==> config.mk <==
export PLATFORM = asap7
export DESIGN_NAME = sha_1_pad
export DESIGN_NICKNAME = d
export VERILOG_FILES = /design/src/rtl/sha_1_pad.sv
export SDC_FILE = /design/constraint.sdc
export NUM_CORES = 1
export LEC_CHECK = 0
export BUFFER_PORTS_ARGS = -buffer_cell BUFx2_ASAP7_75t_R
export CORE_UTILIZATION = 59
export CORNER = BC
export CTS_BUF_LIST = BUFx4_ASAP7_75t_R
export CTS_CLUSTER_DIAMETER = 50
export DETAILED_ROUTE_END_ITERATION = 10
export PLACE_DENSITY = 0.88
export RECOVER_POWER = 25
export SYNTH_ARGS = -nofsm -noshare
export SYNTH_HDL_FRONTEND = slang
export SYNTH_SLANG_ARGS = --single-unit
==> constraint.sdc <==
# times in ps, capacitances in fF
create_clock -name clk -period 500 [get_ports clk]
set_input_delay 100 -clock clk [delete_from_list [all_inputs] [get_ports clk]]
set_output_delay 100 -clock clk [all_outputs]
set_load 2 [all_outputs]
==> src/rtl/sha_1_pad.sv <==
// SHA-1 message padder: packs a 32-bit word stream into padded 512-bit blocks for the sha_1 core.
// Optional sticky error reporting (err port) is compiled in with SHA1_PAD_ERR_EN.
module sha_1_pad #(
    parameter int LEN_W = 64
) (
    input  logic         clk,
    input  logic         rst,
    input  logic [31:0]  in_data,
    input  logic         in_valid,
    output logic         in_ready,
    input  logic         in_last,
    input  logic [2:0]   in_bytes,
    output logic [511:0] Data,
    output logic [63:0]  Index,
    output logic         Enable,
    input  logic         core_ready,
    output logic         busy,
    output logic         done
`ifdef SHA1_PAD_ERR_EN
    ,
    output logic         err
`endif
);

    typedef enum logic [1:0] {FILL, PAD, SEND, WAIT} state_t;

    state_t             state_reg, state_next;
    logic [3:0]         wcnt_reg, wcnt_next;
    logic [LEN_W-1:0]   blen_reg, blen_next, blen_add;
    logic [63:0]        index_reg, index_next;
    logic               mark_reg, mark_next;   // 0x80000000 word still owed
    logic               cont_reg, cont_next;   // length field goes in the following block
    logic               last_reg, last_next;   // current block carries the length
    logic               busy_reg, busy_next;
    logic               wr_en;
    logic [31:0]        wr_data;
    logic [31:0]        buf_reg [16];
    logic [31:0]        fill_word;
    logic [2:0]         bytes_eff;
    logic               short_last;
    logic               accept;
    logic               err_hit;
    logic [63:0]        blen64;

    assign bytes_eff  = (!in_last || in_bytes >= 3'd4) ? 3'd4 : in_bytes;
    assign short_last = in_last && (bytes_eff != 3'd4);
    assign accept     = in_valid && in_ready;

    // Keep the valid leading bytes, place the 0x80 marker right after them, zero the rest.
    for (genvar gi = 0; gi < 4; gi++) begin : g_byte
        assign fill_word[31-8*gi -: 8] = (3'(gi) < bytes_eff)  ? in_data[31-8*gi -: 8] :
                                         (3'(gi) == bytes_eff) ? 8'h80 : 8'h00;
    end

    always_comb begin
        blen64 = '0;
        blen64[LEN_W-1:0] = blen_reg;
    end

`ifdef SHA1_PAD_ERR_EN
    logic             err_reg;
    logic [LEN_W:0]   blen_sum;

    assign blen_sum = {1'b0, blen_reg} + (LEN_W+1)'({bytes_eff, 3'b000});
    assign blen_add = blen_sum[LEN_W-1:0];
    assign err_hit  = accept && ((in_last && in_bytes > 3'd4) || blen_sum[LEN_W]);
    assign in_ready = (state_reg == FILL) && !err_reg;
    assign err      = err_reg;

    always_ff @(posedge clk) begin
        if (rst)
            err_reg <= 1'b0;
        else if (err_hit)
            err_reg <= 1'b1;
    end
`else
    assign blen_add = blen_reg + LEN_W'({bytes_eff, 3'b000});
    assign err_hit  = 1'b0;
    assign in_ready = (state_reg == FILL);
`endif

    assign Enable = (state_reg == SEND);
    assign done   = (state_reg == WAIT) && core_ready && last_reg;
    assign busy   = busy_reg;
    assign Index  = index_reg;

    always_comb begin
        state_next = state_reg;
        wcnt_next  = wcnt_reg;
        blen_next  = blen_reg;
        index_next = index_reg;
        mark_next  = mark_reg;
        cont_next  = cont_reg;
        last_next  = last_reg;
        busy_next  = busy_reg;
        wr_en      = 1'b0;
        wr_data    = '0;
        case (state_reg)
            FILL: begin
                if (accept && !err_hit) begin
                    wr_en     = 1'b1;
                    wr_data   = fill_word;
                    wcnt_next = wcnt_reg + 4'd1;
                    blen_next = blen_add;
                    busy_next = 1'b1;
                    if (in_last) begin
                        mark_next = !short_last;
                        if (wcnt_reg == 4'd15) begin
                            state_next = SEND;
                            cont_next  = 1'b1;
                        end else begin
                            state_next = PAD;
                            cont_next  = short_last && (wcnt_reg == 4'd14);
                        end
                    end else if (wcnt_reg == 4'd15) begin
                        state_next = SEND;
                    end
                end
            end
            PAD: begin
                wr_en     = 1'b1;
                wcnt_next = wcnt_reg + 4'd1;
                if (mark_reg) begin
                    wr_data   = 32'h8000_0000;
                    mark_next = 1'b0;
                    if (wcnt_reg >= 4'd14)
                        cont_next = 1'b1;
                end else if (!cont_reg && wcnt_reg == 4'd14) begin
                    wr_data = blen64[63:32];
                end else if (!cont_reg && wcnt_reg == 4'd15) begin
                    wr_data   = blen64[31:0];
                    last_next = 1'b1;
                end
                if (wcnt_reg == 4'd15)
                    state_next = SEND;
            end
            SEND: begin
                state_next = WAIT;
            end
            WAIT: begin
                if (core_ready) begin
                    wcnt_next = '0;
                    if (last_reg) begin
                        index_next = '0;
                        blen_next  = '0;
                        last_next  = 1'b0;
                        busy_next  = 1'b0;
                        state_next = FILL;
                    end else begin
                        index_next = index_reg + 64'd1;
                        if (cont_reg) begin
                            cont_next  = 1'b0;
                            state_next = PAD;
                        end else begin
                            state_next = FILL;
                        end
                    end
                end
            end
            default: state_next = FILL;
        endcase
    end

    always_ff @(posedge clk) begin
        if (rst) begin
            state_reg <= FILL;
            wcnt_reg  <= '0;
            blen_reg  <= '0;
            index_reg <= '0;
            mark_reg  <= 1'b0;
            cont_reg  <= 1'b0;
            last_reg  <= 1'b0;
            busy_reg  <= 1'b0;
        end else begin
            state_reg <= state_next;
            wcnt_reg  <= wcnt_next;
            blen_reg  <= blen_next;
            index_reg <= index_next;
            mark_reg  <= mark_next;
            cont_reg  <= cont_next;
            last_reg  <= last_next;
            busy_reg  <= busy_next;
        end
    end

    // Block buffer: word gi of the block is presented at Data[32*gi +: 32].
    for (genvar gi = 0; gi < 16; gi++) begin : g_word
        always_ff @(posedge clk) begin
            if (rst)
                buf_reg[gi] <= '0;
            else if (wr_en && wcnt_reg == 4'(gi))
                buf_reg[gi] <= wr_data;
        end
        assign Data[32*gi +: 32] = buf_reg[gi];
    end

endmodule

# Yosys cells after proc, flatten, opt, wreduce, memory -nomap -nowiden
# Memories as Yosys holds them, arrays and structs flattened.
# Cells that the tools add are included.
# totals
n_memories	1
ff_bits	138
ramBits	512
out_inout_bits	580
inputBits	40
word_cells	225
# classes
reduce_logical	41
n_mux	118
magnitude_cmp	6
add_sub_neg	3
bitwise_logic	16
eq_ne	32
# memory_table
name	words	word_bits	read_ports	rd_ports_with_merged_regs	wr	line	text
buf_reg	16	32	16	0	16	37	logic [31:0] buf_reg [16];
# ops
op	count
2-to-1 mux 32 bit	20
2-to-1 mux 64 bit	4
one-hot mux 64 bit (2 select lines)	1
2-to-1 mux 1 bit	69
adder 64 x 1 -> 64 bit (second input constant)	1
adder 64 x 6 -> 64 bit	1
2-to-1 mux 8 bit	8
one-hot mux 32 bit (2 select lines)	1
== test 4 bit (second input constant)	8
logical AND 1 bit	23
== test 4 x 3 -> 1 bit (second input constant)	4
!= test 2 bit (second input constant)	8
bitwise OR 1 bit	16
one-hot mux 4 bit (3 select lines)	1
2-to-1 mux 2 bit	5
== test 4 x 2 -> 1 bit (second input constant)	2
2-to-1 mux 4 bit	2
one-hot mux 1 bit (2 select lines)	4
one-hot mux 2 bit (4 select lines)	1
AND reduction 7 bit	1
== test 2 x 3 -> 1 bit (first input constant)	2
less-than comparator 1 x 3 -> 1 bit (first input constant)	2
less-than comparator 2 x 3 -> 1 bit (first input constant)	2
AND reduction 3 bit	2
21 further kinds	28

# Depth between registers and ports, before layout
# Gate-level depths: netlist of the first run.
# depth
ltp_word	10
ltp_mapped	10
ltp_nobuf	6

# Worst setup path after synthesis of the first run
# No wires, ideal clock.
# synth_timing
kind	input to register
start	input port in_valid
end	register blen_reg[28], in the netlist blen64[28]
t_arrival_ps	299.1
required_time_ps	485.0
n_path_buf	4
stages	9
slack_ps	185.9
setup_time_ps	15.0
cell_sequence	BUFx2 -> NAND3x1 -> BUFx2 -> AO221x1 -> BUFx2 -> BUFx3 -> OR4x1 -> XOR2x2 -> AND2x2
# synth_between
elab_chain_cells	3
# synth_rtl
element	line	text
from (decl)	9	input logic in_valid,
logical AND 1 bit	47	assign accept = in_valid && in_ready;
!= test 2 x 1 -> 1 bit (no source line)	--	
AND reduction 4 bit (no source line)	--	
to (signal assigned)	177	blen_reg <= blen_next;
to (decl)	29	logic [LEN_W-1:0] blen_reg, blen_next, blen_add;
# Every way passes these cells.
# A chain may end at the register's enable or synchronous reset.

==> results of run 1 <==
## synth_stat cells (all sizes together), types with 38 or more instances
| library cell | number |
|---|---|
| XNOR2 | 49 |
| OR5 | 41 |
| DFFHQN | 647 |
| AND3 | 54 |
| BUF | 262 |
| OR3 | 540 |
| INV | 622 |
| NAND2 | 38 |
| OR4 | 101 |
| OAI21 | 487 |
| AO21 | 87 |
| AND2 | 84 |
| OA21 | 82 |
## layout by cell type (no fill, tap or decap), drive strengths merged, types with 2 or more instances in the layout
cell and count:
AND2 84, AND3 54, AND4 8, AND5 2, AO21 87, AOI21 30
AOI211 3, BUF 811, DFFHQN 647, INV 646, NAND2 38, NOR2 33
NOR3 6, OA21 82, OA211 24, OA22 8, OAI21 487, OAI22 17
OR2 31, OR3 540, OR4 101, OR5 41, XNOR2 49, XOR2 16
## stage by stage
step / hold slack, ps / area, um2
4_1_cts: 43.2 / 472
5_1_grt: 42.0 / 472
6_report: 43.1 / 472
3_3_place_gp: 42.5 / 452
3_5_place_dp: 42.5 / 455
2_1_floorplan: 41.8 / 417
## layer usage
layer,wire length [um],vias up
M1,-,11800
M2,3760,17400
M3,5430,3151
M4,1870,547
M5,485,7
M6,9,0
M7,0,-
## cell type report
cell class,count,area share (%)
well taps,246,1.52
flip-flops and latches,647,40.0
clock buffers,147,3.18
multi-input cells,1745,38.1
inverters,622,5.77
clock inverters,25,0.408
repair buffers,664,11.0
## final timing paths
check	startpoint	slack (ps)	end
worst max-delay path	state_reg[1]	120	buf_reg[0][153]
worst min-delay path	buf_reg[1][73]	43	buf_reg[1][73]
worst max register to register	state_reg[1]	120	buf_reg[0][153]
worst min register to register	buf_reg[1][73]	43	buf_reg[1][73]
## power groups by stage
stage	Clock [mW]	Combinational (mW)	Sequential (mW)
2_1_floorplan	0	0.182	2.05
3_3_place_gp	0	0.217	2.05
3_5_place_dp	0	0.230	2.05
4_1_cts	1.43	0.231	1.99
5_1_grt	1.50	0.240	1.99
6_report	1.45	0.233	1.99
## worst max-delay path, cell delays in order (launching register included)
cell      delay (ps)
DFFHQNx1          36
BUFx2             34
INVx2             20
OR4x1             32
OR3x1             86
OR2x2             39
OA211x2           56
OAI21x1           23
## kinds of logic (layout without fill, tap and decap cells)
group	Yosys count	count (layout)	share of synthesized area (%)
AND/OR/NAND/NOR	939	939	20.5
buffers and inverters	884	1458	11.7
XOR/XNOR	65	65	2.51
flip-flops	647	647	45.2
AO/OA/AOI/OAI	741	741	20.1
==> results.txt, run 1 <==
----------------------------------------------------
[Logic synthesis]
  Total nets after synthesis ... 3316
  Fraction of the yosys area taken by sequential cells ... 45.2%
  Most used DFF post-synth ... DFFHQNx1
  Synthesized area per cell ... 0.127 um2
  Netlist cell types ... 38
  Library cell with the largest summed area after synthesis ... DFFHQNx1
  Biggest area contributors in the synthesized netlist ... DFFHQNx1 45%, OAI21x1 14%, OR3x1 11%
  Number of warning messages in the yosys log ... 1
  Flip-flop and latch count after synthesis ... 647
  Synth Cell Area ... approximately 420 um2
  Async S/R FF share, synth ... 0%
  Top-area cell type share of the netlist area ... 45.2%
  Cells after synthesis ... around 3300

[GRT]
  Total routing resource utilization after global routing ... between 10% and 20%
  Via count of the first global-routing pass ... 28900
  Most used routing layer in global routing ... M2
  M4 layer usage reported by global route ... between 5 and 6%
  M2 capacity usage during global routing ... a little under two fifths
  Wire length of the first global-routing pass ... roughly 17000 um
  GRT Residual Overflow ... 0
  GRT M3 Usage ... 31.8%
  Maximum number of pins on one net before global-route repair ... about 140

[STA]
  Setup repair after global routing missed its margin ... no
  Hold Violations, Final ... 0
  Headroom to the max-slew limit ... -7.36%
  Max frequency ... 2.63 GHz
  Final count of pins violating max slew ... 39
  Final total negative setup slack ... 0 ps
  Time the worst path needs with I/O delays and setup ... 380 ps
  Portion of the clock cycle consumed by the worst path in the final layout ... 76.1%
  Worst-margin pin slew ... 344 ps
  Count of endpoints failing setup in the final report ... 0
  Fin worst setup slack ... 120 ps
  Setup clock skew after layout ... 6.93 ps

[Clock tree]
  Total of cells resized after clock tree synthesis ... 0
  Clock sink total ... 647
  Post-CTS Repair Setup Buffers ... 0
  H-tree depth reported by CTS ... 3
  TritonCTS clock tree ... done
  Insertion delay to the later sink of the worst-skew pair ... 84 ps
  Number of buffers created by CTS ... 106
  Maximum number of buffers from clock root to sink ... 3
  Root buffer cell ... BUFx4
  CTS clk-pin slew, worst paths ... roughly 14 ps
  Number of hold buffers added after cts ... 0

[Final layout]
  Fraction of the core area covered by cells at the end of the flow ... between 60% and 70%
  Number of flip-flops in the largest register ... 512
  Final Non-Filler Cells ... roughly 4100
  Number of inserted diodes ... 0
  Final layout net count ... 3826
  Sequential standard cell area ... 189 um2
  Area growth from synthesis to final layout ... 13.1%
  Fraction of layout instances using a drive strength above 1 ... a little under 30%
  Layout filler cell count ... 3323
  Total area of multi-input combinational cells ... 180 um2

[Setup path]
  Launching element type of the critical path ... flop
  Data required, critical path ... 566 ps
  Depth of the most critical reg-to-reg path ... 7
  Critical-path maximum fanout ... 29
  Arrival time at the worst endpoint ... around 450 ps
  Setup crit end kind ... flop
  Worst Path Class, Setup ... flop to flop

[Drt]
  Residual DRC count ... 0
  Mean number of vias per cell ... 8.02
  Pre-antenna DRT Iters ... 4
  Via count ... 32800
  Detail Route Antenna Nets ... 0
  Final WL ... 11600 um
  Number of DRC markers after the initial detailed-route iteration ... around 840
  Final routed wire length divided by cell count ... roughly 2.8 um

[Floorplan]
  Vertical extent of the die ... 28.6 um
  Placeable core region ... roughly 700 um2
  Starting density of the core ... 59.4%
  Total die area ... 818 um2
  Number of I/O pins ... 620
  Num rows ... 98
  Die X ... 28.6 um

[Run]
  Count of max-cap constraint violations ... 0

[Placement]
  I/O Buffers ... 619
  Pre-CTS setup slack ... 127 ps
  Number of placed instances, taps included ... 3924
  Estimated wirelength of the detail-placed design ... around 8000 um
  Routability congestion estimate from global placement ... 0.606

[Min path]
  Class of the tightest hold or removal check ... flop to flop
  WHS Path Cells ... 2

[Power and ir drop]
  Switching share of power ... around 25%
  Part of the total power dissipated in sequential elements ... about 54%
  Reported leakage power ... 303 nW
  Internal ... 2.76 mW
  Part of the total power dissipated in combinational logic ... 6.4%
  Cell Pwr Density ... between 7000 and 8000 nW/um2
  Worst supply voltage drop on vdd ... 2.84 mV
  Clock network power share ... between 30% and 40%
  PnR Total Power ... 3.67 mW
  Sw Pwr ... 908 uW

[Run status]
  Run status ... finished, violations left
  Failing checks ... slew limit

----------------------------------------------------
(Power assumes the default switching activity.)
==> run 2, diff against run 1 <==
Settings changed: CORE_UTILIZATION 59 to 58, PLACE_DENSITY 0.88 to 0.87.
Clock period 500 ps to 350 ps, I/O delays scaled along.
==> results.txt, run 2 (same netlist as run 1, synthesis figures left out) <==
----------------------------------------------------
[Run status]
  Run status ... finished, violations left (unchanged)
  Failing checks ... slew limit (unchanged)

[Drt]
  Via count ... 33000 (was 32800)
  Residual DRC count ... 0 (unchanged)
  Final WL ... 11700 um (was 11600 um)
  Pre-antenna DRT Iters ... 4 (unchanged)
  Number of DRC markers after the initial detailed-route iteration ... 909 (was 843)
  Detail Route Antenna Nets ... 0 (unchanged)
  Mean number of vias per cell ... 7.95 (was 8.02)
  Final routed wire length divided by cell count ... 2.82 um (about the same)

[Clock tree]
  CTS clk-pin slew, worst paths ... 14 ps (about the same)
  H-tree depth reported by CTS ... 3 (unchanged)
  Root buffer cell ... BUFx4 (unchanged)
  Post-CTS Repair Setup Buffers ... 0 (unchanged)
  Insertion delay to the later sink of the worst-skew pair ... 83 ps (was 84 ps)
  Total of cells resized after clock tree synthesis ... 0 (unchanged)
  Maximum number of buffers from clock root to sink ... 3 (unchanged)
  TritonCTS clock tree ... done (unchanged)
  Number of buffers created by CTS ... 106 (unchanged)
  Number of hold buffers added after cts ... 0 (unchanged)
  Clock sink total ... 647 (unchanged)

[Floorplan]
  Die X ... 28.8 um (was 28.6 um)
  Placeable core region ... 716 um2 (was 703 um2)
  Starting density of the core ... 58.3% (was 59.4%)
  Num rows ... 99 (was 98)
  Total die area ... 831 um2 (was 818 um2)
  Number of I/O pins ... 620 (unchanged)
  Vertical extent of the die ... 28.8 um (was 28.6 um)

[Final layout]
  Number of flip-flops in the largest register ... 512 (unchanged)
  Most frequent cells in the layout ... 647 x DFFHQNx1, 622 x BUFx2, 620 x INVx1 (was 647 x DFFHQNx1, 620 x INVx1, 620 x BUFx2)
  Number of inserted diodes ... 0 (unchanged)
  Final layout net count ... 3863 (was 3826)
  Fraction of layout instances using a drive strength above 1 ... 30.4% (was 29.5%)
  Fraction of the core area covered by cells at the end of the flow ... 66.4% (was 67.2%)
  Final design area excluding fillers ... 475 um2 (was 472 um2)
  Commonest non-fill, non-tap cell in the layout ... DFFHQNx1 (unchanged)
  Area growth from synthesis to final layout ... 13.9% (was 13.1%)

[STA]
  Worst-margin pin slew ... 456 ps (was 344 ps)
  Count of endpoints failing setup in the final report ... 0 (unchanged)
  Portion of the clock cycle consumed by the worst path in the final layout ... 91.8%
  Setup repair after global routing missed its margin ... no (unchanged)
  Worst hold-check slack ... 10.3 ps (was 43.1 ps)
  Final total negative setup slack ... 0 ps (unchanged)
  Hold Violations, Final ... 0 (unchanged)
  Setup clock skew after layout ... 6.05 ps (was 6.93 ps)
  Fin worst setup slack ... 28.7 ps (was 120 ps)
  Headroom to the max-slew limit ... -42.6% (was -7.36%)
  Time the worst path needs with I/O delays and setup ... 321 ps
  Max frequency ... 3.11 GHz
  Final count of pins violating max slew ... 108 (was 39)

[Setup path]
  Critical-path maximum fanout ... 13 (was 29)
  Setup crit end kind ... primary output (was flop)
  List of cells traversed by the critical path ... BUFx2, OR2x2, OR3x1, BUFx3, INVx1, BUFx2 (was BUFx2, INVx2, OR4x1, OR3x1, OR2x2, OA211x2, OAI21x1)
  Max stage delay cell, worst path ... DFFHQNx1 (was OR3x1)
  Launching element type of the critical path ... flop (unchanged)
  Data required, critical path ... 280 ps (was 566 ps)
  Most numerous cell on the critical path ... BUFx2
  Worst Path Class, Setup ... flop to primary output (was flop to flop)
  Arrival time at the worst endpoint ... 251 ps (was 447 ps)
  CP peak stage delay ... 38 ps (was 86 ps)

[Run]
  Count of max-cap constraint violations ... 0 (unchanged)

[Placement]
  Pre-CTS setup slack ... 33.3 ps (was 127 ps)
  I/O Buffers ... 619 (unchanged)
  Routability congestion estimate from global placement ... 0.604 (was 0.606)
  Estimated wirelength of the detail-placed design ... 8270 um (was 8150 um)
  Placed inst area ... 457 um2 (was 455 um2)

[GRT]
  Wire length of the first global-routing pass ... 17100 um (was 16800 um)
  GRT Residual Overflow ... 0 (unchanged)
  Via count of the first global-routing pass ... 29300 (was 28900)
  Total routing resource utilization after global routing ... 16.3% (was 16.2%)
  Maximum number of pins on one net before global-route repair ... 145 (was 141)

[Power and ir drop]
  Cell Pwr Density ... 11200 nW/um2 (was 7760 nW/um2)
  Reported leakage power ... 305 nW (was 303 nW)
  Worst supply voltage drop on vdd ... 4.67 mV (was 2.84 mV)

[Min path]
  Class of the tightest hold or removal check ... input port to flop (was flop to flop)

----------------------------------------------------
-- run 2: cell types whose count changed in the layout (fill, tap and decap cells not counted), moves of 2 or more --
cell     previous run  this run
BUFx3              17        53
BUFx6f             12        25
BUFx4             147       158
BUFx12f             9         0
BUFx12              5         0
INVx2              21        25
BUFx2             620       622
-- run 2: path summary, 6_finish.rpt --
| kind | from | end | slack (ps) | cells past startpoint |
|---|---|---|---|---|
| worst min register to register | buf_reg[0][146] | buf_reg[0][146] | 43 | 2 |
| worst max register to register | mark_reg | buf_reg[0][155] | 32 | 7 |
| worst min-delay path | in_data[22] | buf_reg[1][214] | 10 | 3 |
| worst max-delay path | state_reg[0] | done | 29 | 6 |
-- run 2: power breakdown --
part           leakage (nW)  internal, mW  switching (mW)
clock                  13.2          1.09            1.06
combinational           185        0.0940           0.237
sequential              107          2.82          0.0156
total                   305          4.01            1.31
-- run 2: per-layer routing --
metal  GRT usage (%)  routed length [um]
M3              32.2                5530
M5              4.04                 438
M7                 0                   0
M6                 0                   8
M2              37.2                3770
M4              6.48                1950
-- run 2: stage by stage --
step | instances | power, mW
2_1_floorplan | 3276 | 3.19
3_3_place_gp | 3963 | 3.26
3_5_place_dp | 3963 | 3.26
4_1_cts | 4150 | 5.31
5_1_grt | 4150 | 5.42
6_report | 4150 | 5.32
-- run 2: final cells by class --
cell class	count	area (um2)
Clock inverter	29	2.13
Timing Repair Buffer	701	53.8
Multi-Input combinational cell	1745	180
Tap cell	248	7.23
Clock buffer	158	16.1
Inverter	622	27.2
Sequential cell	647	189
Fill cell	3544	241
-- run 2: critical path, delay by kind of cell, from the launching register on --
| family | cells | cell delay (ps) |
|---|---|---|
| flops | 1 | 38 |
| simple gates | 2 | 48 |
| buf+inv | 4 | 80 |
==> run 3, diff against run 2 <==
Settings changed: ABC_AREA set to 1.
==> results.txt, run 3 <==
----------------------------------------------------
[Run status]
  Run status ... complete, no violations (was finished, violations left)

[GRT]
  GRT Residual Overflow ... 0 (unchanged)
  Maximum number of pins on one net before global-route repair ... 73 (was 145)
  Total routing resource utilization after global routing ... 16.3% (about the same)
  Wire length of the first global-routing pass ... 16200 um (was 17100 um)
  Via count of the first global-routing pass ... 27400 (was 29300)

[Drt]
  M4 routed wirelength ... 1870 um (was 1950 um)
  Pre-antenna DRT Iters ... 5 (was 4)
  Residual DRC count ... 0 (unchanged)
  Detail Route Antenna Nets ... 0 (unchanged)
  M2 routed wirelength after detailed routing ... 3550 um (was 3770 um)
  Final WL ... 11300 um (was 11700 um)
  Final routed wire length divided by cell count ... 2.85 um (was 2.82 um)
  Via count ... 30700 (was 33000)
  Number of DRC markers after the initial detailed-route iteration ... 596 (was 909)
  Mean number of vias per cell ... 7.78 (was 7.95)
  Amount of wire on M3 after detailed routing ... 5290 um (was 5530 um)

[Clock tree]
  Number of hold buffers added after cts ... 0 (unchanged)
  Root buffer cell ... BUFx4 (unchanged)
  Insertion delay to the later sink of the worst-skew pair ... 85 ps (was 83 ps)
  Clock sink total ... 647 (unchanged)
  Number of buffers created by CTS ... 106 (unchanged)
  H-tree depth reported by CTS ... 3 (unchanged)
  TritonCTS clock tree ... done (unchanged)
  Maximum number of buffers from clock root to sink ... 3 (unchanged)
  Post-CTS Repair Setup Buffers ... 0 (unchanged)
  Total of cells resized after clock tree synthesis ... 0 (unchanged)
  CTS clk-pin slew, worst paths ... 15 ps (was 14 ps)

[Logic synthesis]
  Number of warning messages in the yosys log ... 1 (unchanged)
  Top-area cell type share of the netlist area ... 47.0% (was 45.2%)
  Synthesized area per cell ... 0.135 um2 (was 0.127 um2)
  Commonest cells in the netlist ... 733 x INVx1, 647 x DFFHQNx1, 336 x OAI22x1 (was 647 x DFFHQNx1, 621 x INVx1, 539 x OR3x1)
  Fraction of the yosys area taken by sequential cells ... 47.0% (was 45.2%)
  Synth Cell Area ... 401 um2 (was 417 um2)
  Flip-flop and latch count after synthesis ... 647 (unchanged)
  Cells after synthesis ... 2966 (was 3276)
  Library cell with the largest summed area after synthesis ... DFFHQNx1 (unchanged)
  Biggest area contributors in the synthesized netlist ... DFFHQNx1 47%, OAI22x1 12%, INVx1 8.0% (was DFFHQNx1 45%, OAI21x1 14%, OR3x1 11%)
  Netlist cell types ... 39 (was 38)
  Async S/R FF share, synth ... 0% (unchanged)
  Most used DFF post-synth ... DFFHQNx1 (unchanged)
  Total nets after synthesis ... 3006 (was 3316)
  Count leader, synth ... INVx1 (was DFFHQNx1)

[STA]
  Worst-margin pin slew ... 139 ps (was 456 ps)
  Portion of the clock cycle consumed by the worst path in the final layout ... 87.4% (was 91.8%)
  Final count of pins violating max slew ... 0 (was 108)
  Time the worst path needs with I/O delays and setup ... 306 ps (was 321 ps)
  Count of endpoints failing setup in the final report ... 0 (unchanged)
  Setup clock skew after layout ... 7.18 ps (was 6.05 ps)
  Final total negative setup slack ... 0 ps (unchanged)
  Max frequency ... 3.27 GHz (was 3.11 GHz)
  Setup repair after global routing missed its margin ... no (unchanged)
  Hold Violations, Final ... 0 (unchanged)
  Headroom to the max-slew limit ... 56.5% (was -42.6%)
  Worst hold-check slack ... 26.6 ps (was 10.3 ps)

[Setup path]
  List of cells traversed by the critical path ... NOR2x1, NAND2x2, NOR2x2, BUFx2 (was BUFx2, OR2x2, OR3x1, BUFx3, INVx1, BUFx2)
  Max stage delay cell, worst path ... DFFHQNx1 (unchanged)
  Launching element type of the critical path ... flop (unchanged)
  Critical-path maximum fanout ... 10 (was 13)
  Setup crit end kind ... primary output (unchanged)
  Arrival time at the worst endpoint ... 236 ps (was 251 ps)
  Worst Path Class, Setup ... flop to primary output (unchanged)
  CP peak stage delay ... 62 ps (was 38 ps)
  Data required, critical path ... 280 ps (about the same)

[Run]
  Count of max-cap constraint violations ... 0 (unchanged)

[Floorplan]
  Vertical extent of the die ... 28.3 um (was 28.8 um)
  Number of I/O pins ... 620 (unchanged)
  Placeable core region ... 687 um2 (was 716 um2)
  Die X ... 28.3 um (was 28.8 um)
  Num rows ... 97 (was 99)
  Starting density of the core ... 58.4% (was 58.3%)
  Total die area ... 801 um2 (was 831 um2)

[Min path]
  Class of the tightest hold or removal check ... input port to flop (unchanged)

[Power and ir drop]
  Cell Pwr Density ... 11300 nW/um2 (was 11200 nW/um2)
  Worst supply voltage drop on vdd ... 5.20 mV (was 4.67 mV)
  Reported leakage power ... 270 nW (was 305 nW)
  PnR Total Power ... 5.30 mW (was 5.32 mW)

[Final layout]
  Commonest non-fill, non-tap cell in the layout ... INVx1 (was DFFHQNx1)
  Area growth from synthesis to final layout ... 16.3% (was 13.9%)
  Fraction of layout instances using a drive strength above 1 ... 28.8% (was 30.4%)
  Final layout net count ... 3662 (was 3863)
  Number of flip-flops in the largest register ... 512 (unchanged)
  Number of inserted diodes ... 0 (unchanged)
  Most frequent cells in the layout ... 733 x INVx1, 647 x DFFHQNx1, 623 x BUFx2 (was 647 x DFFHQNx1, 622 x BUFx2, 620 x INVx1)

[Placement]
  I/O Buffers ... 619 (unchanged)
  Routability congestion estimate from global placement ... 0.641 (was 0.604)
  Estimated wirelength of the detail-placed design ... 8620 um (was 8270 um)

----------------------------------------------------
==> run 3: logic make-up (layout without fill, tap and decap cells) <==
logic type | after synthesis | in the layout | synth area share [%]
DFF | 647 | 647 | 47.0
and+or+nand+nor | 629 | 629 | 15.9
buffers and inverters | 922 | 1657 | 12.0
AOI/OAI and AO/OA | 765 | 765 | 25.0
xor gates and xnor gates | 3 | 3 | 0.120
==> run 3: area by class of cell <==
class                      instances  area [um2]
fill                            3346         220
sequential                       647         189
multi-input combinational       1397         165
timing repair buffer             726        55.7
inverter                         744        32.7
clock buffer                     150        15.3
tap                              243        7.09
clock inverter                    37        2.90
==> run 3: report_power, final <==
group / internal [mW] / switching [mW]
Clock: 1.05 / 1.08
Combinational: 0.0945 / 0.245
Sequential: 2.81 / 0.0149
Total: 3.96 / 1.34
==> run 3: worst max-delay path: cells and delay by family (launching register included) <==
family / cells / cell delay [ps]
and+or+nand+nor: 3 / 68
DFF: 1 / 62
buffers and inverters: 1 / 20
==> run 3: worst paths after layout <==
check                                     start               to  slack, ps  depth (start not counted)
worst min-delay path                 core_ready     state_reg[1]         27                          4
worst max-delay path               state_reg[0]             done         44                          4
worst min register to register  buf_reg[0][149]  buf_reg[0][149]         36                          1
worst max register to register      wcnt_reg[2]   buf_reg[0][90]         46                          8
==> run 3: per-layer routing <==
layer | vias to the layer above | global-route usage (%) | part of all wire (%)
M7 | - | 0 | 0
M6 | 0 | 0 | 0.027
M5 | 2 | 4.75 | 4.8
M4 | 580 | 6.78 | 17
M3 | 2824 | 32.6 | 47
M2 | 16200 | 35.7 | 32
M1 | 11100 | - | -
==> run 3: per-stage QoR <==
step	setup slack, ps	cell area [um2]	util [%]	cells
detailed placement	35.2	449	65.3	3757
CTS	47.0	467	68.0	3944
finish	44.1	467	67.9	3944
floorplan	88.3	401	-	2966
global placement	38.2	449	65.3	3757
global route	32.8	467	67.9	3944
